### src/rtl/l2_cacheline_adaptor.sv
// Bridges the L2's single-transaction 256-bit line port onto a 4-beat 64-bit memory burst.
// One request is latched in IDLE; a one-cycle line-level response is returned from DONE.
module l2_cacheline_adaptor #(
  parameter int unsigned LINE_WIDTH  = 256,
  parameter int unsigned BURST_WIDTH = 64
) (
  input  logic                   clk,
  input  logic                   rst,
  input  logic [LINE_WIDTH-1:0]  line_i,
  output logic [LINE_WIDTH-1:0]  line_o,
  input  logic [31:0]            address_i,
  input  logic                   read_i,
  input  logic                   write_i,
  output logic                   resp_o,
  input  logic [BURST_WIDTH-1:0] burst_i,
  output logic [BURST_WIDTH-1:0] burst_o,
  output logic [31:0]            address_o,
  output logic                   read_o,
  output logic                   write_o,
  input  logic                   resp_i
);

  localparam int unsigned BEATS      = LINE_WIDTH / BURST_WIDTH;
  localparam int unsigned CNT_W      = $clog2(BEATS);
  localparam int unsigned LINE_BYTES = LINE_WIDTH / 8;
  localparam logic [31:0] ADDR_MASK  = ~32'(LINE_BYTES - 1);
  localparam logic [CNT_W-1:0] LAST_BEAT = CNT_W'(BEATS - 1);

  typedef enum logic [1:0] {IDLE, RD_BURST, WR_BURST, DONE} state_t;

  state_t                state_q, state_d;
  logic [CNT_W-1:0]      cnt_q, cnt_d;
  logic [LINE_WIDTH-1:0] wline_q;
  logic [31:0]           addr_q;

  // State, beat counter, request latch and fill-line assembly
  always_ff @(posedge clk) begin
    if (rst) begin
      state_q <= IDLE;
      cnt_q   <= '0;
      wline_q <= '0;
      addr_q  <= '0;
      line_o  <= '0;
    end else begin
      state_q <= state_d;
      cnt_q   <= cnt_d;
      if (state_q == IDLE) begin
        if (write_i) begin
          wline_q <= line_i;
          addr_q  <= address_i & ADDR_MASK;
        end else if (read_i) begin
          addr_q  <= address_i & ADDR_MASK;
        end
      end
      if (state_q == RD_BURST && resp_i)
        line_o[BURST_WIDTH*cnt_q +: BURST_WIDTH] <= burst_i;
    end
  end

  // Next-state and memory/L2 handshake decode
  always_comb begin
    state_d   = state_q;
    cnt_d     = cnt_q;
    read_o    = 1'b0;
    write_o   = 1'b0;
    resp_o    = 1'b0;
    address_o = '0;
    burst_o   = '0;
    unique case (state_q)
      IDLE: begin
        if (write_i)     state_d = WR_BURST;
        else if (read_i) state_d = RD_BURST;
      end
      RD_BURST: begin
        read_o    = 1'b1;
        address_o = addr_q;
        if (resp_i) begin
          if (cnt_q == LAST_BEAT) begin
            cnt_d   = '0;
            state_d = DONE;
          end else begin
            cnt_d = cnt_q + CNT_W'(1);
          end
        end
      end
      WR_BURST: begin
        write_o   = 1'b1;
        address_o = addr_q;
        burst_o   = wline_q[BURST_WIDTH*cnt_q +: BURST_WIDTH];
        if (resp_i) begin
          if (cnt_q == LAST_BEAT) begin
            cnt_d   = '0;
            state_d = DONE;
          end else begin
            cnt_d = cnt_q + CNT_W'(1);
          end
        end
      end
      DONE: begin
        // L2 changes its request right after resp, so never sample here
        resp_o  = 1'b1;
        state_d = IDLE;
      end
      default: state_d = IDLE;
    endcase
  end

endmodule

### config.mk
export PLATFORM = asap7
export DESIGN_NAME = l2_cacheline_adaptor
export DESIGN_NICKNAME = d
export VERILOG_FILES = /design/src/rtl/l2_cacheline_adaptor.sv
export SDC_FILE = /design/constraint.sdc
export NUM_CORES = 1
export LEC_CHECK = 0
export ABC_AREA = 1
export BUFFER_PORTS_ARGS = -buffer_cell BUFx4_ASAP7_75t_R
export CAP_MARGIN = 20
export CORE_MARGIN = 1
export CORE_UTILIZATION = 56
export CORNER = BC
export CTS_CLUSTER_SIZE = 28
export DETAILED_ROUTE_END_ITERATION = 8
export GPL_ROUTABILITY_DRIVEN = 0
export PLACE_DENSITY = 0.92
export SLEW_MARGIN = 20
export SYNTH_ARGS = -nofsm -noshare
export SYNTH_HDL_FRONTEND = slang
export SYNTH_SLANG_ARGS = --single-unit
### constraint.sdc
# times in ps, capacitances in fF
create_clock -name clk -period 220 [get_ports clk]
set_input_delay 22 -clock clk [delete_from_list [all_inputs] [get_ports clk]]
set_output_delay 22 -clock clk [all_outputs]
set_load 0.5 [all_outputs]
==> impl_metrics.yaml, run 1 <==
setup_path:
  worstPathArrival_ps: 264
  critPathRequiredTime_ps: 198
  timing.critical_path.fanout_max: 24
  worst_setup_path_end_kind: "output port"
  crit_path_start_kind: "flop"
  worstSetupPathType: "reg -> out"
synthesis:
  synth_largest_type_area_fraction_pct: 37.84
  syn_inst: 3496
  synth-seq-area-share_pct: 37.84
  synth_area_um2: 418.4
  synth.avg_cell_area_um2: 0.1197
  yosys.cell_types.count: 19
  synthesis.yosys.warnings: 1
  synthDominantAreaCellType: "DFFHQNx1_ASAP7_75t_R"
  synth-seq-cells: 543
  synth_top_cells_by_area: "DFFHQNx1_ASAP7_75t_R, AOI21x1_ASAP7_75t_R, NAND2x1_ASAP7_75t_R"
routing:
  avg_wl_per_cell_um: 3.333
  routed_length_on_m2_um: 4263
  drt_first_pass_iters: 6
  route.antenna.remaining_nets: 0
  initial_drt_markers: 1304
  drc_errors: 0
  post_drt_via_cell_ratio: 8.008
  dr_total_vias: 44687
  wl_m4_um: 3128
  wire_length_after_detailed_routing_um: 18600
  dr_wl_m3_um: 8660
floorplan:
  die_width_um: 29.33
  pin_count: 712
  dieArea_um2: 860.5
  start_util_pct: 56.83
  fp.dieH_um: 29.33
  num_rows: 100
  fp.coreArea_um2: 736.3
timing:
  final.min_clock_period_ps: 286.5
  hold_viol: 3
  final-setup-viol-count: 367
  setup_ws_ps: -66.48
  drv_slew: 0
  max-slew-margin-rel_pct: 22.82
  fmax_mhz: 3491
  worst_pin_slew_ps: 247.0
  final.period_utilization_pct: 130.2
  totalNegativeSetupSlack_ps: -8499
  hold_slack_ps: -4.719
  grt_setup_unrepaired: "yes"
  finalClockSkew_ps: 13.36
power:
  total_power_mw: 14.99
  peakVddDrop_mv: 18.88
  leakage_nw: 418.2
  power_density_nw_per_um2: 24640
clocking:
  buffer_type_at_the_clock_tree_root: "BUFx8_ASAP7_75t_R"
  number_of_clock_buffers_inserted_by_tritoncts: 28
  clock_network_latency_to_the_later_pin_of_the_worst_skew_pair_ps: 83
  cts_sinks: 543
  cts.clk_slew.worst_paths_ps: 28
  cts_htree_levels: 1
  cts-root-to-sink-buffers: 3
  clock_tree_from_tritoncts: "built"
global_routing:
  grt_first_pass_wirelength_um: 22800
  first_global_vias: 36962
  largest_net_degree_at_the_start_of_global_routing: 97
  gr-usage-all-layers_pct: 21.49
  globalRouteOverflowTotal: 0
place:
  dp_hpwl_um: 8250
  numPortBuffers: 701
  postPlaceCellArea_um2: 490.3
  post-place-ws_ps: 7.779
finish:
  finalCoreUtilization_pct: 82.60
  fin_area_um2: 608.2
  flow.area_growth_from_synthesis_pct: 45.34
  post_route_cells_drive_above_1_share_pct: 43.97
  antennaDiodeCount: 0
  finalNetCount: 5666
worst_hold_path:
  hp-class: "in -> reg"
job:
  max_cap_violations: 0
run_status:
  failing_checks: "negative hold slack, negative setup slack"
  status: "finished, violations left"
[cells by family after synthesis]
family	count (synthesis)	synth area share (%)
AO/OA/AOI/OAI	1213	32.73
buffers and inverters	889	11.51
AND/OR/NAND/NOR	848	17.83
flip-flops	543	37.84
XOR/XNOR	2	0.07666
other	1	0.01045
[synth_stat cells]
master                count
NOR2x2_ASAP7_75t_R        4
AOI21x1_ASAP7_75t_R     543
AO21x1_ASAP7_75t_R      283
XNOR2x2_ASAP7_75t_R       1
AOI22x1_ASAP7_75t_R     128
TIELOx1_ASAP7_75t_R       1
NAND3x2_ASAP7_75t_R       1
NOR2x1_ASAP7_75t_R      165
XOR2x2_ASAP7_75t_R        1
AND2x2_ASAP7_75t_R      130
OAI21x1_ASAP7_75t_R     259
INVx2_ASAP7_75t_R         2
NAND2x1_ASAP7_75t_R     483
DFFHQNx1_ASAP7_75t_R    543
BUFx2_ASAP7_75t_R       266
AND3x1_ASAP7_75t_R       65
BUFx3_ASAP7_75t_R        33
INVx1_ASAP7_75t_R       587
INVx3_ASAP7_75t_R         1
[cell usage in the layout, fill, tap and decap left out, types with 4 or more instances in the layout]
cell,Yosys,layout
BUFx10_ASAP7_75t_R,0,4
AO21x1_ASAP7_75t_R,283,282
DFFHQNx1_ASAP7_75t_R,543,541
AND2x2_ASAP7_75t_R,130,128
BUFx12f_ASAP7_75t_R,0,39
AND3x1_ASAP7_75t_R,65,63
INVx3_ASAP7_75t_R,1,8
INVx1_ASAP7_75t_R,587,582
BUFx4f_ASAP7_75t_R,0,35
BUFx3_ASAP7_75t_R,33,75
BUFx12_ASAP7_75t_R,0,8
TIELOx1_ASAP7_75t_R,1,5
OAI21x1_ASAP7_75t_R,259,259
AOI22x1_ASAP7_75t_R,128,128
NAND2x2_ASAP7_75t_R,0,35
NOR2x1_ASAP7_75t_R,165,135
BUFx16f_ASAP7_75t_R,0,29
NAND2x1_ASAP7_75t_R,483,448
BUFx2_ASAP7_75t_R,266,1197
AOI21x1_ASAP7_75t_R,543,543
BUFx6f_ASAP7_75t_R,0,77
BUFx4_ASAP7_75t_R,0,652
NOR2x2_ASAP7_75t_R,4,34
INVx2_ASAP7_75t_R,2,5
[power by group]
| part | internal, mW | switching (mW) |
|---|---|---|
| registers | 4.45 | 0.330 |
| clock network | 1.47 | 1.41 |
| logic | 3.04 | 4.29 |
[stage by stage]
step	hold WS (ps)	std cells
after detailed placement	41.46	4270
after CTS	-37.02	5215
after global routing	-3.849	5580
final	-4.719	5580
after global placement	41.36	4270
after floorplan	26.84	3500
[registers in the layout, summed over array words and instances, names as in the netlist]
name	flops
addr_q	27
cnt_q	2
line_o	256
state_q	2
wline_q	256
[metal layers]
metal,vias up,track usage (%),share of wire (%)
M6,64,1.106,0.55
M3,6003,43.29,47
M2,22022,39.51,23
M1,14643,-,-
M5,119,12.94,12
M4,1836,8.452,17
M7,-,1.495,1.2
[path summary, 6_finish.rpt]
| kind | from | end | slack, ps | cells after the start |
|---|---|---|---|---|
| setup / recovery | state_q[1] | burst_o[59] | -66 | 6 |
| hold / removal | line_i[111] | wline_q[111] | -5 | 6 |
| setup reg to reg | cnt_q[1] | line_o[77] | -58 | 10 |
| hold reg to reg | line_o[137] | line_o[137] | 44 | 3 |
[cell type report]
cell class	count	area (um^2)
Tie cell	5	0.2187
Tap cell	251	7.319
Fill cell	2086	128.1
Inverter	590	26.01
Clock buffer	45	11.46
Timing Repair Buffer	2077	188.3
Multi-Input combinational cell	2063	216.1
Timing Repair inverter	1	0.05832
Clock inverter	5	0.3645
Sequential cell	543	158.4
[what timing repair did]
item | in CTS | in global routing
resized for setup | 150 | 145
gates cloned | 7 | 13
setup buffers | 16 | 19
hold buffers | 872 | 371
pin swaps | 7 | 52
setup endpoints to repair | 92 | 405
hold endpoints to repair | 543 | 366
[worst max-delay path, stage by stage (launching register included)]
cell and delay [ps]:
DFFHQNx1_ASAP7_75t_R 43, BUFx3_ASAP7_75t_R 21, NOR2x1_ASAP7_75t_R 14, INVx2_ASAP7_75t_R 13, BUFx6f_ASAP7_75t_R 21, AOI21x1_ASAP7_75t_R 23
BUFx4_ASAP7_75t_R 23
Power figures use the tool's default switching activity.
==> run 2, diff against run 1 <==
Settings changed: ABC_CLOCK_PERIOD_IN_PS set to 220, RECOVER_POWER set to 100.
==> impl_metrics.yaml, run 2 (same netlist as run 1, synthesis figures left out) <==
job:
  max_cap_violations: 0
setup_path:
  crit_path_max_incr_delay_ps: 52
  critPathRequiredTime_ps: 198
  worstPathCellList: "INVx3 -> NOR2x1 -> INVx2 -> BUFx6f -> AOI21x1 -> BUFx4"
  crit_path_start_kind: "flop"
  worstSetupPathType: "reg -> out"
  crit_slowest_cell: "DFFHQNx2_ASAP7_75t_R"
  timing.critical_path.fanout_max: 24
  rr_startpoint: "cnt_q[1]"
  worst_setup_path_end_kind: "output port"
  timing.rr.end: "line_o[77]"
  worstPathArrival_ps: 269
  critPathBufInv: 4
  r2r_slack_ps: -54
  cp_top_family: "buffers and inverters"
  r2r_cells: 10
  startpoint: "state_q[0]"
timing:
  drv_slew: 0
  final.min_clock_period_ps: 291.4
  final.period_utilization_pct: 132.4
  final-setup-viol-count: 444
  fmax_mhz: 3432
  max-slew-margin-rel_pct: 24.64
  finalClockSkew_ps: 13.80
  grt_setup_unrepaired: "yes"
  hold_viol: 5
  hold_slack_ps: -4.697
  worst_pin_slew_ps: 241.1
  setup_ws_ps: -71.39
place:
  dp_hpwl_um: 8250
  dpl.cell_count: 4270
  post-place-ws_ps: 7.779
  postPlaceCellArea_um2: 490.3
  numPortBuffers: 701
clocking:
  buffer_type_at_the_clock_tree_root: "BUFx8_ASAP7_75t_R"
  cts_sinks: 543
  cts_htree_levels: 1
  clock_tree_from_tritoncts: "built"
  number_of_clock_buffers_inserted_by_tritoncts: 28
  cts.clk_slew.worst_paths_ps: 28
  cts-root-to-sink-buffers: 3
  clock_network_latency_to_the_later_pin_of_the_worst_skew_pair_ps: 84
power:
  power.share.combinational_pct: 48.9
  power.share.sequential_pct: 31.9
  leakage_nw: 417.9
  power_density_nw_per_um2: 24640
  total_power_mw: 14.98
  clk_network_pwr_share_pct: 19.2
  power_switching_share_pct: 40.30
  peakVddDrop_mv: 18.91
  net-switching-power_mw: 6.036
  cell_internal_pwr_mw: 8.941
floorplan:
  fp.dieH_um: 29.33
  die_width_um: 29.33
  dieArea_um2: 860.5
  start_util_pct: 56.83
  pin_count: 712
  num_rows: 100
  fp.coreArea_um2: 736.3
finish:
  fillers: 2090
  final_cell_mix: "BUFx2_ASAP7_75t_R, BUFx4_ASAP7_75t_R, INVx1_ASAP7_75t_R"
  flow.area_growth_from_synthesis_pct: 45.30
  post_route_cells_drive_above_1_share_pct: 43.97
  final_common_cell: "BUFx2_ASAP7_75t_R"
  antennaDiodeCount: 0
  fin_area_um2: 608.0
  finish.cell_count_without_fillers: 5580
  reg.largest.list: "line_o: 256 flops, wline_q: 256 flops, addr_q: 27 flops"
  finalNetCount: 5666
worst_hold_path:
  hold_path.startpoint: "line_i[111]"
  holdPathStages: 6
  hp-class: "in -> reg"
  hold-path-endpoint: "wline_q[111]"
routing:
  routed_length_on_m2_um: 4270
  dr_total_vias: 44846
  drt_first_pass_iters: 6
  post_drt_via_cell_ratio: 8.037
  drc_errors: 0
  route.antenna.remaining_nets: 0
  wl_m4_um: 3120
  initial_drt_markers: 1293
  avg_wl_per_cell_um: 3.335
  wire_length_after_detailed_routing_um: 18610
  dr_wl_m3_um: 8671
run_status:
  status: "finished, violations left"
  failing_checks: "negative hold slack, negative setup slack"
global_routing:
  globalRouteOverflowTotal: 0
  grt_first_pass_wirelength_um: 22800
  gr-usage-all-layers_pct: 21.49
  first_global_vias: 36962
  largest_net_degree_at_the_start_of_global_routing: 97
[run 2: timing repair]
item | CTS | global route
cloned | 7 | 13
endpoints found under the hold margin | 543 | 366
hold buffers | 872 | 371
setup buffers | 16 | 19
setup endpoints to repair | 92 | 405
pin swaps | 7 | 52
gates resized for setup | 150 | 145
[run 2: how the worst max path moves through the flow]
stage                  end  slack [ps]  cells past startpoint
6_report       burst_o[59]         -71                      6
3_3_place_gp    line_o[11]           9                      6
4_1_cts         burst_o[0]         -47                      7
2_1_floorplan  burst_o[10]          34                      6
3_5_place_dp     line_o[8]           8                      6
5_1_grt        burst_o[57]         -63                      6
[run 2: metrics by stage]
| stage | hold slack (ps) | utilization [%] | TNS (ps) |
|---|---|---|---|
| finish | -4.697 | 82.57 | -11567 |
| global route | -3.849 | 82.57 | -10731 |
| CTS | -37.02 | 77.88 | -3444 |
| detailed placement | 41.46 | 66.59 | 0 |
| global placement | 41.36 | 66.59 | 0 |
| floorplan | 26.84 | - | 0 |
[run 2: area by class of cell]
| class | instances | area (um^2) | share of cell area [%] |
|---|---|---|---|
| clock buffers | 45 | 11.46 | 1.885 |
| repair buffers | 2077 | 188.2 | 30.95 |
| repair inverters | 1 | 0.05832 | 0.009593 |
| flip-flops and latches | 543 | 158.4 | 26.05 |
| clock inverters | 5 | 0.3645 | 0.05995 |
| well taps | 251 | 7.319 | 1.204 |
| tie cells | 5 | 0.2187 | 0.03597 |
| inverters | 590 | 26.01 | 4.278 |
| multi-input cells | 2063 | 216.0 | 35.53 |
[run 2: worst reg2reg max path, stage delays in order (launching register included)]
cell	delay, ps
DFFHQNx2_ASAP7_75t_R	48
BUFx3_ASAP7_75t_R	20
NAND2x2_ASAP7_75t_R	15
BUFx3_ASAP7_75t_R	17
BUFx3_ASAP7_75t_R	12
BUFx10_ASAP7_75t_R	19
NOR2x2_ASAP7_75t_R	41
BUFx6f_ASAP7_75t_R	21
BUFx16f_ASAP7_75t_R	17
NAND2x2_ASAP7_75t_R	51
AOI21x1_ASAP7_75t_R	9
[run 2: per-layer routing]
layer  share of wire, %  track usage (%)  up-vias
M2                   23            39.51    22181
M5                   12            12.94      127
M7                  1.2            1.495        -
M4                   17            8.452     1846
M1                    -                -    14643
M3                   47            43.29     5982
M6                 0.59            1.106       67
[run 2: power by group through the flow]
stage	Sequential [mW]	Combinational, mW	Clock (mW)
floorplan	4.77	3.98	0
global placement	4.80	4.97	0
detailed placement	4.81	5.00	0
CTS	4.69	6.09	2.79
global route	4.77	7.36	2.92
finish	4.77	7.32	2.88
==> run 3, diff against run 2 <==
Settings changed: ABC_CLOCK_PERIOD_IN_PS 220 to 260, CORE_UTILIZATION 56 to 51, PLACE_DENSITY 0.92 to 0.88.
Clock period 220 ps to 260 ps, I/O delays scaled along.
==> impl_metrics.yaml, run 3 (same netlist as run 1, synthesis figures left out) <==
run_status:
  status: "finished, violations left"
  failing_checks: "negative setup slack"
timing:
  setup_ws_ps: -29.31
  final.period_utilization_pct: 111.3
  finalClockSkew_ps: 11.10
  totalNegativeSetupSlack_ps: -1614
  final.min_clock_period_ps: 289.3
  drv_slew: 0
  final-setup-viol-count: 124
  max-slew-margin-rel_pct: 38.24
  worst_pin_slew_ps: 197.6
  grt_setup_unrepaired: "yes"
  hold_viol: 0
  fmax_mhz: 3456
floorplan:
  pin_count: 712
  dieArea_um2: 939.0
  start_util_pct: 51.67
  fp.dieH_um: 30.64
  num_rows: 105
  fp.coreArea_um2: 809.8
  die_width_um: 30.64
setup_path:
  timing.critical_path.depth: 8
  r2r_cells: 8
  crit_path_max_incr_delay_ps: 44
  r2r_slack_ps: -29
  critPathRequiredTime_ps: 338
  worstPathArrival_ps: 367
  worstSetupPathType: "reg -> reg"
  worstPathCellList: "BUFx3 -> BUFx3 -> AND3x4 -> BUFx24 -> NAND2x1 -> BUFx2 -> AOI21x1 -> BUFx2"
  critPathBufInv: 5
  crit_slowest_cell: "DFFHQNx1_ASAP7_75t_R"
  critical_path.endpoint: "wline_q[112]"
  worst_setup_path_end_kind: "flop"
  cp_top_family: "buffers and inverters"
  rr_startpoint: "state_q[0]"
  crit_path_start_kind: "flop"
  timing.critical_path.fanout_max: 60
  startpoint: "state_q[0]"
  timing.rr.end: "wline_q[112]"
global_routing:
  globalRouteOverflowTotal: 0
  first_global_vias: 35839
  grt_first_pass_wirelength_um: 21390
  largest_net_degree_at_the_start_of_global_routing: 121
  gr-usage-all-layers_pct: 18.35
finish:
  flow.area_growth_from_synthesis_pct: 43.08
  antennaDiodeCount: 0
  reg.largest.list: "line_o: 256 flops, wline_q: 256 flops, addr_q: 27 flops"
  finalNetCount: 5594
  final_common_cell: "BUFx2_ASAP7_75t_R"
  final_cell_mix: "BUFx2_ASAP7_75t_R, BUFx4_ASAP7_75t_R, INVx1_ASAP7_75t_R"
  post_route_cells_drive_above_1_share_pct: 42.40
  finish.cell_count_without_fillers: 5522
clocking:
  clock_tree_from_tritoncts: "built"
  cts.clk_slew.worst_paths_ps: 16
  number_of_clock_buffers_inserted_by_tritoncts: 29
  cts_sinks: 543
  clock_network_latency_to_the_later_pin_of_the_worst_skew_pair_ps: 80
  cts_htree_levels: 1
  buffer_type_at_the_clock_tree_root: "BUFx8_ASAP7_75t_R"
  cts-root-to-sink-buffers: 3
job:
  max_cap_violations: 0
routing:
  avg_wl_per_cell_um: 3.080
  post_drt_via_cell_ratio: 7.756
  drt_first_pass_iters: 7
  dr_total_vias: 42829
  wire_length_after_detailed_routing_um: 17010
  route.antenna.remaining_nets: 0
  initial_drt_markers: 1000
  drc_errors: 0
place:
  dpl.cell_count: 4257
  numPortBuffers: 701
  dp_hpwl_um: 8131
worst_hold_path:
  hp-class: "in -> reg"
power:
  peakVddDrop_mv: 14.03
  leakage_nw: 409.1
  total_power_mw: 12.36
  power_density_nw_per_um2: 20640
## run 3: metal layers
layer,GRT usage [%],wire length [um]
M7,0.1484,60
M5,8.086,1649
M2,36.46,4335
M4,7.964,2899
M3,37.37,8031
M6,0.006645,30
## run 3: metrics by stage
| stage | instance area (um^2) | utilization (%) | hold WS [ps] | worst slack (ps) |
|---|---|---|---|---|
| 6_report | 598.7 | 73.93 | 1.785 | -29.31 |
| 5_1_grt | 598.7 | 73.93 | -0.5907 | -25.63 |
| 4_1_cts | 573.1 | 70.76 | -31.48 | -13.68 |
| 3_5_place_dp | 488.3 | 60.30 | 43.37 | 15.19 |
| 3_3_place_gp | 488.3 | 60.30 | 42.99 | 17.77 |
| 2_1_floorplan | 418.6 | - | 30.84 | 70.36 |
## run 3: worst min path at each step
stage,startpoint,end,slack (ps),cells after the start
2_1_floorplan,address_i[10],addr_q[10],31,2
3_5_place_dp,line_o[150],line_o[150],43,3
4_1_cts,line_i[217],wline_q[217],-31,3
6_report,resp_i,cnt_q[0],2,6
5_1_grt,line_i[88],wline_q[88],-0.6,6
3_3_place_gp,line_o[58],line_o[58],43,3
## run 3: final cells by class
| class | instances | area [um^2] |
|---|---|---|
| multi-input combinational | 2063 | 213.6 |
| timing repair buffer | 2004 | 179.9 |
| clock buffer | 40 | 10.64 |
| tap | 263 | 7.669 |
| timing repair inverter | 1 | 0.08748 |
| tie | 5 | 0.2187 |
| fill | 2835 | 211.2 |
| inverter | 590 | 26.03 |
| sequential | 543 | 158.4 |
| clock inverter | 13 | 2.187 |
## run 3: tightest hold or removal path, cell delays in order
cell,delay (ps)
BUFx2_ASAP7_75t_R,12
BUFx4_ASAP7_75t_R,20
INVx1_ASAP7_75t_R,7
NOR2x1_ASAP7_75t_R,10
OAI21x1_ASAP7_75t_R,9
NOR2x1_ASAP7_75t_R,7
## run 3: what timing repair did
action / in CTS / in global routing
hold buffers: 870 / 287
endpoints found under the setup margin: 90 / 134
endpoints found under the hold margin: 543 / 318
gates cloned: 16 / 12
setup buffers: 18 / 11
gates resized for setup: 110 / 88
pin swaps: 75 / 48
## run 3: power by group
part	total, mW	internal, mW	switching (mW)	leakage (nW)
sequential	4.02	3.76	0.259	89.1
combinational	5.86	2.40	3.45	308
clock	2.48	1.20	1.27	11.8
total	12.4	7.37	4.99	409
